`src/rtl/ddr4_interleave_cmdgen.sv`:
```
// ddr4_interleave_cmdgen
//   Walks every bank of every bank group and drives one ACT phase, an optional
//   RD/WR phase and a single-bank PRE phase onto the DDR4 command/address pins.
//   Spacing inside a phase is TRRD_S when the bank group changes and TRRD_L
//   when it stays the same; TRCD, TC2P and TRP separate the phases.
//
// Ports
//   ck_t, reset_n      clock (rising edge), synchronous active-low reset
//   start              begin a sequence; only sampled while idle
//   mode               0: bank group cycles fastest, 1: bank cycles fastest
//   op                 00/11 none, 01 RD, 10 WR
//   rank, row, col     target rank, ACT row and CAS column (latched at start)
//   cs_n, act_n, A,
//   bg, ba             registered command/address pins
//   busy               high from the cycle after start until done
//   done               one-cycle pulse at the end of the sequence
module ddr4_interleave_cmdgen #(
    parameter int unsigned RANKS     = 1,
    parameter int unsigned BGWIDTH   = 2,
    parameter int unsigned BAWIDTH   = 2,
    parameter int unsigned ADDRWIDTH = 17,
    parameter int unsigned COLWIDTH  = 10,
    parameter int unsigned TRRD_S    = 4,
    parameter int unsigned TRRD_L    = 6,
    parameter int unsigned TRCD      = 16,
    parameter int unsigned TC2P      = 12,
    parameter int unsigned TRP       = 16,
    localparam int unsigned RankW    = (RANKS > 1) ? $clog2(RANKS) : 1
) (
    input  logic                 ck_t,
    input  logic                 reset_n,
    input  logic                 start,
    input  logic                 mode,
    input  logic [1:0]           op,
    input  logic [RankW-1:0]     rank,
    input  logic [ADDRWIDTH-1:0] row,
    input  logic [COLWIDTH-1:0]  col,
    output logic [RANKS-1:0]     cs_n,
    output logic                 act_n,
    output logic [ADDRWIDTH-1:0] A,
    output logic [BGWIDTH-1:0]   bg,
    output logic [BAWIDTH-1:0]   ba,
    output logic                 busy,
    output logic                 done
);

    localparam int unsigned IdxW = BGWIDTH + BAWIDTH;
    localparam int unsigned CntW = 16;

    localparam logic [IdxW-1:0] IdxLast = '1;

    // Counter reload values: a reload of N-1 places the next event N cycles later.
    localparam logic [CntW-1:0] GapS    = CntW'(TRRD_S - 1);
    localparam logic [CntW-1:0] GapL    = CntW'(TRRD_L - 1);
    localparam logic [CntW-1:0] RcdWait = CntW'(TRCD - 1);
    localparam logic [CntW-1:0] C2pWait = CntW'(TC2P - 1);
    localparam logic [CntW-1:0] RpWait  = CntW'(TRP - 1);

    typedef enum logic [2:0] {
        StIdle,
        StAct,
        StRcdWait,
        StCas,
        StC2pWait,
        StPre,
        StRpWait,
        StDone
    } state_e;

    typedef enum logic [1:0] {
        CmdAct,
        CmdCas,
        CmdPre
    } cmd_e;

    state_e                 state_q, state_d;
    logic [IdxW-1:0]        idx_q, idx_d;
    logic [CntW-1:0]        cnt_q, cnt_d;

    logic                   mode_q, mode_d;
    logic [1:0]             op_q, op_d;
    logic [RankW-1:0]       rank_q, rank_d;
    logic [ADDRWIDTH-1:0]   row_q, row_d;
    logic [COLWIDTH-1:0]    col_q, col_d;

    logic [RANKS-1:0]       cs_n_q, cs_n_d;
    logic                   act_n_q, act_n_d;
    logic [ADDRWIDTH-1:0]   a_q, a_d;
    logic [BGWIDTH-1:0]     bg_q, bg_d;
    logic [BAWIDTH-1:0]     ba_q, ba_d;
    logic                   busy_q, busy_d;
    logic                   done_q, done_d;

    // Bank index to (bg, ba) mapping for both walk orders.
    function automatic logic [BGWIDTH-1:0] idx_bg(input logic [IdxW-1:0] idx, input logic m);
        if (m) begin
            idx_bg = BGWIDTH'(idx >> BAWIDTH);
        end else begin
            idx_bg = BGWIDTH'(idx);
        end
    endfunction

    function automatic logic [BAWIDTH-1:0] idx_ba(input logic [IdxW-1:0] idx, input logic m);
        if (m) begin
            idx_ba = BAWIDTH'(idx);
        end else begin
            idx_ba = BAWIDTH'(idx >> BGWIDTH);
        end
    endfunction

    // The first ACT is issued on the accepting edge, before the latches hold
    // the request, so it uses the live inputs.
    logic                   eff_mode;
    logic [RankW-1:0]       eff_rank;
    logic [ADDRWIDTH-1:0]   eff_row;
    logic                   op_none;
    logic [IdxW-1:0]        idx_nxt;
    logic [BGWIDTH-1:0]     cur_bg;
    logic [BGWIDTH-1:0]     nxt_bg;
    logic [BAWIDTH-1:0]     cur_ba;

    always_comb begin
        eff_mode = (state_q == StIdle) ? mode : mode_q;
        eff_rank = (state_q == StIdle) ? rank : rank_q;
        eff_row  = (state_q == StIdle) ? row  : row_q;
        op_none  = (op_q == 2'b00) || (op_q == 2'b11);
        idx_nxt  = idx_q + IdxW'(1);
        cur_bg   = idx_bg(idx_q, eff_mode);
        nxt_bg   = idx_bg(idx_nxt, eff_mode);
        cur_ba   = idx_ba(idx_q, eff_mode);
    end

    logic fire;
    cmd_e fire_cmd;

    always_comb begin
        state_d  = state_q;
        idx_d    = idx_q;
        cnt_d    = cnt_q;
        mode_d   = mode_q;
        op_d     = op_q;
        rank_d   = rank_q;
        row_d    = row_q;
        col_d    = col_q;
        cs_n_d   = '1;
        act_n_d  = 1'b1;
        a_d      = a_q;
        bg_d     = bg_q;
        ba_d     = ba_q;
        busy_d   = busy_q;
        done_d   = 1'b0;
        fire     = 1'b0;
        fire_cmd = CmdAct;

        case (state_q)
            StIdle: begin
                if (start) begin
                    fire     = 1'b1;
                    fire_cmd = CmdAct;
                    busy_d   = 1'b1;
                    mode_d   = mode;
                    op_d     = op;
                    rank_d   = rank;
                    row_d    = row;
                    col_d    = col;
                end
            end
            StAct: begin
                if (cnt_q == '0) begin
                    fire     = 1'b1;
                    fire_cmd = CmdAct;
                end else begin
                    cnt_d = cnt_q - CntW'(1);
                end
            end
            StRcdWait: begin
                if (cnt_q == '0) begin
                    fire     = 1'b1;
                    fire_cmd = op_none ? CmdPre : CmdCas;
                end else begin
                    cnt_d = cnt_q - CntW'(1);
                end
            end
            StCas: begin
                if (cnt_q == '0) begin
                    fire     = 1'b1;
                    fire_cmd = CmdCas;
                end else begin
                    cnt_d = cnt_q - CntW'(1);
                end
            end
            StC2pWait, StPre: begin
                if (cnt_q == '0) begin
                    fire     = 1'b1;
                    fire_cmd = CmdPre;
                end else begin
                    cnt_d = cnt_q - CntW'(1);
                end
            end
            StRpWait: begin
                if (cnt_q == '0) begin
                    done_d  = 1'b1;
                    busy_d  = 1'b0;
                    state_d = StDone;
                end else begin
                    cnt_d = cnt_q - CntW'(1);
                end
            end
            StDone: begin
                // start is deliberately not looked at here.
                state_d = StIdle;
            end
            default: begin
                state_d = StIdle;
            end
        endcase

        if (fire) begin
            cs_n_d = ~(RANKS'(1) << eff_rank);
            bg_d   = cur_bg;
            ba_d   = cur_ba;
            if (idx_q == IdxLast) begin
                idx_d = '0;
            end else begin
                idx_d = idx_nxt;
                cnt_d = (nxt_bg == cur_bg) ? GapL : GapS;
            end
            case (fire_cmd)
                CmdAct: begin
                    act_n_d = 1'b0;
                    a_d     = eff_row;
                    if (idx_q == IdxLast) begin
                        state_d = StRcdWait;
                        cnt_d   = RcdWait;
                    end else begin
                        state_d = StAct;
                    end
                end
                CmdCas: begin
                    a_d                 = '0;
                    a_d[COLWIDTH-1:0]   = col_q;
                    a_d[16:14]          = (op_q == 2'b01) ? 3'b101 : 3'b100;
                    a_d[10]             = 1'b0; // no auto-precharge
                    if (idx_q == IdxLast) begin
                        state_d = StC2pWait;
                        cnt_d   = C2pWait;
                    end else begin
                        state_d = StCas;
                    end
                end
                default: begin
                    a_d        = '0;
                    a_d[16:14] = 3'b010; // A10=0 selects single-bank precharge
                    if (idx_q == IdxLast) begin
                        state_d = StRpWait;
                        cnt_d   = RpWait;
                    end else begin
                        state_d = StPre;
                    end
                end
            endcase
        end
    end

    always_ff @(posedge ck_t) begin
        if (!reset_n) begin
            state_q <= StIdle;
            idx_q   <= '0;
            cnt_q   <= '0;
            mode_q  <= 1'b0;
            op_q    <= 2'b00;
            rank_q  <= '0;
            row_q   <= '0;
            col_q   <= '0;
            cs_n_q  <= '1;
            act_n_q <= 1'b1;
            a_q     <= '0;
            bg_q    <= '0;
            ba_q    <= '0;
            busy_q  <= 1'b0;
            done_q  <= 1'b0;
        end else begin
            state_q <= state_d;
            idx_q   <= idx_d;
            cnt_q   <= cnt_d;
            mode_q  <= mode_d;
            op_q    <= op_d;
            rank_q  <= rank_d;
            row_q   <= row_d;
            col_q   <= col_d;
            cs_n_q  <= cs_n_d;
            act_n_q <= act_n_d;
            a_q     <= a_d;
            bg_q    <= bg_d;
            ba_q    <= ba_d;
            busy_q  <= busy_d;
            done_q  <= done_d;
        end
    end

    assign cs_n  = cs_n_q;
    assign act_n = act_n_q;
    assign A     = a_q;
    assign bg    = bg_q;
    assign ba    = ba_q;
    assign busy  = busy_q;
    assign done  = done_q;

endmodule
```
`config.mk`:
```
export PLATFORM = ihp-sg13g2
export DESIGN_NAME = ddr4_interleave_cmdgen
export DESIGN_NICKNAME = d
export VERILOG_FILES = /design/src/rtl/ddr4_interleave_cmdgen.sv
export SDC_FILE = /design/constraint.sdc
export NUM_CORES = 1
export LEC_CHECK = 0
export BUFFER_PORTS_ARGS = -buffer_cell sg13g2_buf_2
export CAP_MARGIN = 0
export CORE_ASPECT_RATIO = 0.5
export CORE_MARGIN = 20
export CORE_UTILIZATION = 45
export DETAILED_ROUTE_END_ITERATION = 12
export GPL_ROUTABILITY_DRIVEN = 0
export PLACE_DENSITY = 0.76
export SYNTH_ARGS = -nofsm -noshare
export SYNTH_HDL_FRONTEND = slang
export SYNTH_SLANG_ARGS = --single-unit
```
`constraint.sdc`:
```
create_clock -name ck_t -period 1.6 [get_ports ck_t]
set_clock_uncertainty 0.05 [all_clocks]
set_input_delay 0.32 -clock ck_t [delete_from_list [all_inputs] [get_ports ck_t]]
set_output_delay 0.32 -clock ck_t [all_outputs]
set_load 0.05 [all_outputs]
```
==> flow_summary.ini, run 1 <==
[setup_path]
cpPeakStageDelay_ps = 280
arrival_ps = 1620
crit_chain = or4_1 -> nor4_2 -> buf_2 -> buf_1 -> nand3_1 -> buf_1 -> o21ai_1 -> a21oi_1
crit_top_cell = buf_1
start_kind = flop
cp-end-kind = flop
cp.required_ps = 1720
reg2reg_slack_ps = 100
crit_path_max_fanout = 6
worst_path_max_delay_cell = or4_1
cpLargestDelayFamily = simple AND/OR/NAND/NOR gates
path_buf_inv = 3
critPathKind = flop to flop

[floorplan]
start_util = 0.4737
die_w_um = 222.5
row_count = 23
dieArea_um2 = 29200
io_pins = 59
fp.dieH_um = 131.2
coreArea_um2 = 15820
taps = 0

[yosys]
synth.largest_area_cell = dfrbpq_1
synthesis.area_um2 = 7492
synth.most_common_cell = dfrbpq_1
synthTopCellsByArea = dfrbpq_1 52%, mux2_1 11%, and2_1 6.4%
ys_warn_count = 1
synth_cells = 416
synth.top_cell.area_share = 0.5166
synth_commonest_cells = 79 x dfrbpq_1, 53 x and2_1, 44 x mux2_1, 38 x a21oi_1, 31 x o21ai_1
yosys_register_bits = 79
syn_area_per_cell_um2 = 18.01
yosysSeqAreaShare = 0.5166
yosys_most_used_dff = dfrbpq_1
synth.distinct_cells = 31

[sta]
period_needed_ps = 1501
relSlewSlack = 0.8516
clock.fmax_ghz = 0.6664
drv_slew = 0
period_share = 0.9379
setup_viol = 0
hold_viol_final = 0
fanout_violations = 1
worst_slack_ps = 99.32
tightest_slew_ps = 372.0

[power]
power_leakage_nw = 458.1
ir_drop_mv = 21.32
powerDensity_nw_per_um2 = 867.4

[final_layout]
n_fill_cell = 857
seqCellArea_um2 = 3870
layout.nets = 610
fin_util = 0.5886
area_growth_pct = 24.27
layout-drive-gt1-share = 0.1548
layout.cells.non_filler = 575
multiInputGateArea_um2 = 3186
diodes = 0

[worst_hold_path]
hold_class = input pin to flop

[grt]
grt_usage = 0.06435
grt_max_degree = 17
antenna_found_initial = 0
grt_pass1_wl_mm = 21.63
grt_overflow_total = 0
grt_pass1_vias = 3395

[status]
status = finished with violations
violations = fanout limit

[clocking]
cts_tree = built
htree_levels = 4
cts_hold_buf = 0
cts.sinks = 79
cts_buffers = 17
clockBufferDepth = 2
clk_latency_ps = 300
clkTransAtPathRegs_ps = 30
root_buffer = buf_8

[run]
cap_violations = 0

[drt]
routed_via_density = 5.689
route.vias.total = 3271
dr.pass1.iters = 4
top_layer = Metal4
metal3WireLength_mm = 5.641
drc_errors = 0
drt-metal2-wl_mm = 7.714
detailroute.wirelength.metal4_um = 357
drt_iter0_markers = 145
wire_per_inst_um = 23.85
finalWirelength_mm = 13.71
ant_nets = 0

[placement]
port-buffer-count = 58
hpwl_mm = 10.40
dp.cells = 555
pre_cts_slack_ps = 54.36
==> metrics by stage <==
step / cell area, µm² / power (mW) / hold slack [ps] / setup TNS [ps]
final: 9310 / 8.075 / 168.8 / 0
after global routing: 9310 / 8.420 / 151.8 / -14.43
after CTS: 9279 / 8.075 / 161.1 / 0
after detailed placement: 8524 / 5.920 / 233.2 / 0
after global placement: 8524 / 5.880 / 233.6 / 0
after floorplan: 8058 / 5.393 / 221.6 / 0
==> path summary, 6_finish.rpt <==
check        cells past startpoint                      to             startpoint
max                              8  cnt_q[14]$_SDFFE_PN0P_  cnt_q[0]$_SDFFE_PN0P_
max reg2reg                      8  cnt_q[14]$_SDFFE_PN0P_  cnt_q[0]$_SDFFE_PN0P_
min                              3    op_q[0]$_SDFFE_PN0P_                  op[0]
min reg2reg                      2      A[10]$_SDFFE_PN0P_     A[10]$_SDFFE_PN0P_
==> worst reg2reg max path, delay by kind of cell (launching register included) <==
kind	cells	stage delay [ps]
and+or+nand+nor	3	550
AOI/OAI and AO/OA	2	210
DFF	1	200
buffers and inverters	3	380
==> cells in the final DEF (no fill, tap or decap), types with 3 or more instances in the layout <==
cell,n
tiehi,79
nor3_1,8
or4_1,3
or3_1,5
nor2_1,22
o21ai_1,31
nand3_1,15
a22oi_1,11
and3_1,4
nor4_2,3
buf_2,63
nand3b_1,3
buf_16,16
buf_1,34
xor2_1,3
a221oi_1,5
xnor2_1,4
nand2b_1,5
a21oi_1,38
nand4_1,5
nand2_1,17
inv_1,11
mux2_1,44
and2_1,53
and4_1,3
dfrbpq_1,79
==> logic make-up after synthesis <==
family                    synth area share
other                            0.0009688
xor gates and xnor gates           0.01356
muxes                               0.1066
buffers and inverters              0.05716
AOI/OAI and AO/OA                   0.1145
and+or+nand+nor                     0.1906
DFF                                 0.5166
==> power by group <==
part	switching, mW	total (mW)	internal [mW]
Sequential	0.174	3.46	3.29
Clock	0.631	2.13	1.50
Combinational	1.47	2.49	1.02
Total	2.27	8.08	5.80
==> registers in the layout (all words and copies together), names as in the netlist <==
name     cells
A           17
row_q       17
cnt_q       16
col_q       10
idx_q        4
state_q      3
ba           2
bg           2
op_q         2
act_n        1
busy         1
cs_n         1
done         1
mode_q       1
rank_q       1
==> repair_timing <==
action,in CTS,in global routing
setup buffers,0,3
endpoints found under the setup margin,0,32
resized for setup,0,3
==> layout make-up <==
cell class	instances	area share
tie cells	79	0.06159
clock inverters	1	0.0005847
multi-input cells	289	0.3422
clock buffers	17	0.08049
repair buffers	100	0.09355
inverters	10	0.005847
flip-flops and latches	79	0.4157
==> layer usage <==
metal / up-vias / global-route usage
Metal1: 1752 / -
Metal2: 1448 / 0.1629
Metal3: 71 / 0.1002
Metal4: 0 / 0.0007509
Metal5: - / 0
Note: power is estimated with default switching activity, not from simulation.
==> run 2: changes to the inputs <==
- clock period: 1.6 -> 1.8 ns (I/O delays scaled with it)
==> run 2 against run 1 <==
Compared with the run above: the flow still finishes with violations (fanout limit); maximum frequency decreased by 9.4%; register-to-register slack improved by 40 ps; global-route usage about the same; sequential share of layout area increased by 0.34 points; clock power decreased by 11%; clock-buffer cell count unchanged; critical path depth unchanged; flip-flop and latch count unchanged; largest cell class unchanged.
==> flow_summary.ini, run 2 (synthesis gave the netlist of run 1 again) <==
[final_layout]
fin_util = 0.5838
area_growth_pct = 23.25
layout.nets = 605
diodes = 0
layout_common_cells = 79 x dfrbpq_1, 79 x tiehi, 58 x buf_2
layout-drive-gt1-share = 0.1421

[clocking]
clockBufferDepth = 2
cts.sinks = 79
clkTransAtPathRegs_ps = 30
cts_tree = built
htree_levels = 4
cts_hold_buf = 0
post-cts-setup-buffer-count = 0
root_buffer = buf_8
cts_buffers = 17
clk_latency_ps = 300
cts_resized = 0

[power]
p_int_mw = 5.100
p_comb_frac = 0.302
p_sw_mw = 2.023
power_frac_clock = 0.266
power_mw = 7.124
power_leakage_nw = 465.7
swShare = 0.2840
ir_drop_mv = 15.66
p_seq_frac = 0.432
powerDensity_nw_per_um2 = 771.5

[setup_path]
crit_path_max_fanout = 8
crit_chain = or4_1 -> nor4_2 -> buf_1 -> a21oi_2 -> buf_1 -> buf_1 -> nand2_1 -> a21oi_1
arrival_ps = 1780
critPathKind = flop to flop
worst_path_max_delay_cell = or4_1
crit_top_cell = buf_1
start_kind = flop
cp-end-kind = flop
cp.required_ps = 1920
cpLargestDelayFamily = buffers and inverters
path_buf_inv = 3
cpPeakStageDelay_ps = 280

[worst_hold_path]
hold_class = input pin to flop

[placement]
port-buffer-count = 58
hpwl_mm = 10.42

[sta]
rsz0062_at_grt = no
tns_ps = 0
relSlewSlack = 0.8453
setup_viol = 0
period_share = 0.9204
drv_slew = 0
period_needed_ps = 1657
hold_viol_final = 0
tightest_slew_ps = 388.0
clock.fmax_ghz = 0.6036
fanout_violations = 1

[status]
status = finished with violations
violations = fanout limit

[grt]
antenna_found_initial = 0
grtUsagemetal2 = 0.1619
grtUsagemetal3 = 0.1024
grt_busiest_layer = Metal2
grt_overflow_total = 0
grt_usage = 0.06479
grt_pass1_wl_mm = 21.82
metal4_usage = 0.001051
grt_pass1_vias = 3444
grt_max_degree = 17

[drt]
routed_via_density = 5.714
wire_per_inst_um = 24.10
drc_errors = 0
ant_nets = 0
route.vias.total = 3257
finalWirelength_mm = 13.74
detailroute.wirelength.metal4_um = 234
dr.pass1.iters = 5
drt-metal2-wl_mm = 7.745
metal3WireLength_mm = 5.738
drt_iter0_markers = 138

[floorplan]
fp.dieH_um = 131.2
taps = 0
coreArea_um2 = 15820
dieArea_um2 = 29200
start_util = 0.4737
row_count = 23
die_w_um = 222.5
io_pins = 59

[run]
cap_violations = 0
[run 2: worst paths after layout]
check / startpoint / to / slack, ps / cells past startpoint
min reg2reg: A[13]$_SDFFE_PN0P_ / A[13]$_SDFFE_PN0P_ / 250 / 2
max reg2reg: cnt_q[0]$_SDFFE_PN0P_ / A[12]$_SDFFE_PN0P_ / 140 / 8
min: op[0] / op_q[0]$_SDFFE_PN0P_ / 200 / 3
max: cnt_q[0]$_SDFFE_PN0P_ / A[12]$_SDFFE_PN0P_ / 140 / 8
[run 2: cell type report]
cell class,count,area [µm²]
fillers,840,6583
flip-flops and latches,79,3870
multi-input cells,289,3186
repair buffers,95,794.7
clock buffers,17,749.3
tie cells,79,573.4
inverters,10,54.43
clock inverters,1,5.443
[run 2: metal layers]
layer,vias up,part of all wire
Metal5,-,0.0015
Metal4,3,0.017
Metal3,46,0.42
Metal2,1465,0.56
Metal1,1743,-
[run 2: tightest hold or removal path, stage by stage]
cell and delay [ps]:
buf_2 60, nand2_1 40, a21oi_1 50
[run 2: metrics by stage]
step	instances	cell area, µm²	hold WS (ps)	setup slack (ps)
global route	570	9233	200.4	52.05
CTS	570	9233	198.9	157.7
floorplan	494	8058	221.6	506.4
global placement	552	8479	235.6	225.2
detailed placement	552	8479	239.4	208.5
finish	570	9233	204.5	143.2
[run 2: power groups by stage]
stage	clock, mW	sequential [mW]	combinational (mW)
after floorplan	0	3.34	1.45
after global placement	0	3.08	2.11
after detailed placement	0	3.10	2.14
after CTS	1.92	3.08	2.16
after global routing	1.98	3.10	2.35
final	1.89	3.08	2.15
==> run 3: changes to the inputs <==
- SETUP_SLACK_MARGIN: default -> 0.3
==> run 3 against run 2 <==
Compared with the run above: the run still ends with fanout limit unresolved; worst hold slack gained 0.79 ps; sequential share of layout area shrank 1.2 points; largest power group unchanged; core utilization grew 1.8 points.
==> flow_summary.ini, run 3 (synthesis gave the netlist of run 1 again) <==
[setup_path]
r2r_start = cnt_q[1]$_SDFFE_PN0P_
cpLargestDelayFamily = simple AND/OR/NAND/NOR gates
cp.required_ps = 1900
arrival_ps = 1620
crit_path_max_fanout = 5
path_buf_inv = 1
cp-end-kind = flop
regToRegEndpoint = cnt_q[8]$_SDFFE_PN0P_
reg2reg_slack_ps = 280
critPathKind = flop to flop
startpoint = cnt_q[1]$_SDFFE_PN0P_
start_kind = flop
r2r_cells = 6
cpPeakStageDelay_ps = 250
endpoint = cnt_q[8]$_SDFFE_PN0P_
worst_path_max_delay_cell = or4_1
crit_chain = or4_1 -> buf_1 -> nor4_2 -> o21ai_1 -> or3_1 -> a221oi_1
worst-path-stages = 6

[floorplan]
start_util = 0.4737
io_pins = 59
coreArea_um2 = 15820
fp.dieH_um = 131.2
taps = 0
dieArea_um2 = 29200
row_count = 23
die_w_um = 222.5

[power]
power_leakage_nw = 452.9
powerDensity_nw_per_um2 = 774.5
ir_drop_mv = 12.40

[sta]
rsz0062_at_grt = yes
relSlewSlack = 0.8961
setup_viol = 0
clock.fmax_ghz = 0.6594
drv_slew = 0
tightest_slew_ps = 260.5
hold_viol_final = 0
tns_ps = 0
fanout_violations = 1
period_needed_ps = 1517
period_share = 0.8425

[drt]
drt-metal2-wl_mm = 8.147
ant_nets = 0
drc_errors = 0
finalWirelength_mm = 14.25
wire_per_inst_um = 23.96
routed_via_density = 5.605
drt_iter0_markers = 159
metal3WireLength_mm = 5.852
dr.pass1.iters = 4
detailroute.wirelength.metal4_um = 245
route.vias.total = 3335

[placement]
hpwl_mm = 10.42
place_area_um2 = 8479
port-buffer-count = 58

[status]
violations = fanout limit
status = finished with violations

[clocking]
cts_buffers = 17
cts_hold_buf = 0
root_buffer = buf_8
clkTransAtPathRegs_ps = 30
clk_latency_ps = 300
htree_levels = 4
cts.sinks = 79
cts_tree = built
clockBufferDepth = 2

[final_layout]
n_fill_cell = 820
layout_commonest_cell = tiehi
final_cell_area_um2 = 9517
layout_common_cells = 79 x tiehi, 75 x dfrbpq_1, 67 x buf_2
layout-drive-gt1-share = 0.1748
diodes = 0
area_growth_pct = 27.03
layout.nets = 630
seqCellArea_um2 = 3877
fin_util = 0.6017
multiInputGateArea_um2 = 3201

[grt]
grt_usage = 0.06479
grt_pass1_wl_mm = 21.82
grt_pass1_vias = 3444
antenna_found_initial = 0
grt_overflow_total = 0
grt_max_degree = 17

[run]
cap_violations = 0

[worst_hold_path]
hp-start = op[0]
hold_class = input pin to flop
-- run 3: worst min path at each step --
stage                                        end  slack, ps  depth (start not counted)
after floorplan           cnt_q[15]$_SDFFE_PN0P_        220                          1
final                       op_q[0]$_SDFFE_PN0P_        210                          3
after global routing        op_q[0]$_SDFFE_PN0P_        200                          3
after global placement        A[11]$_SDFFE_PN0P_        240                          2
after detailed placement  cnt_q[15]$_SDFFE_PN0P_        240                          1
after CTS                   op_q[0]$_SDFFE_PN0P_        200                          3
-- run 3: where the power goes --
part	internal (mW)	switching, mW
Sequential	2.92	0.159
Clock	1.33	0.566
Combinational	1.03	1.36
Total	5.29	2.08
-- run 3: timing repair --
| action | in CTS | in global routing |
|---|---|---|
| cloned | 0 | 0 |
| pin swaps | 1 | 7 |
| resized for setup | 10 | 16 |
| setup endpoints to repair | 58 | 52 |
| setup buffers | 0 | 25 |
-- run 3: per-layer routing --
metal | GRT usage | share of wire
Metal2 | 0.1619 | 0.57
Metal3 | 0.1024 | 0.41
Metal4 | 0.001051 | 0.017
Metal5 | 0 | 0.00056
-- run 3: through the flow --
step / total power, mW / std cells / setup slack (ps) / hold WS (ps)
2_1_floorplan: 4.794 / 494 / 506.4 / 221.6
3_3_place_gp: 5.195 / 552 / 225.2 / 235.6
3_5_place_dp: 5.238 / 552 / 208.5 / 239.4
4_1_cts: 7.199 / 570 / 279.0 / 198.9
5_1_grt: 7.680 / 595 / 240.4 / 200.5
6_report: 7.370 / 595 / 283.5 / 205.3
-- run 3: layout make-up --
cell class / count / area share
sequential: 79 / 0.4074
inverter: 10 / 0.005720
multi-input combinational: 289 / 0.3363
tie: 79 / 0.06025
timing repair buffer: 120 / 0.1110
clock inverter: 1 / 0.0005720
clock buffer: 17 / 0.07874
-- run 3: tightest hold or removal path: stages --
cell     delay (ps)
buf_2            60
nand2_1          30
a21oi_1          50
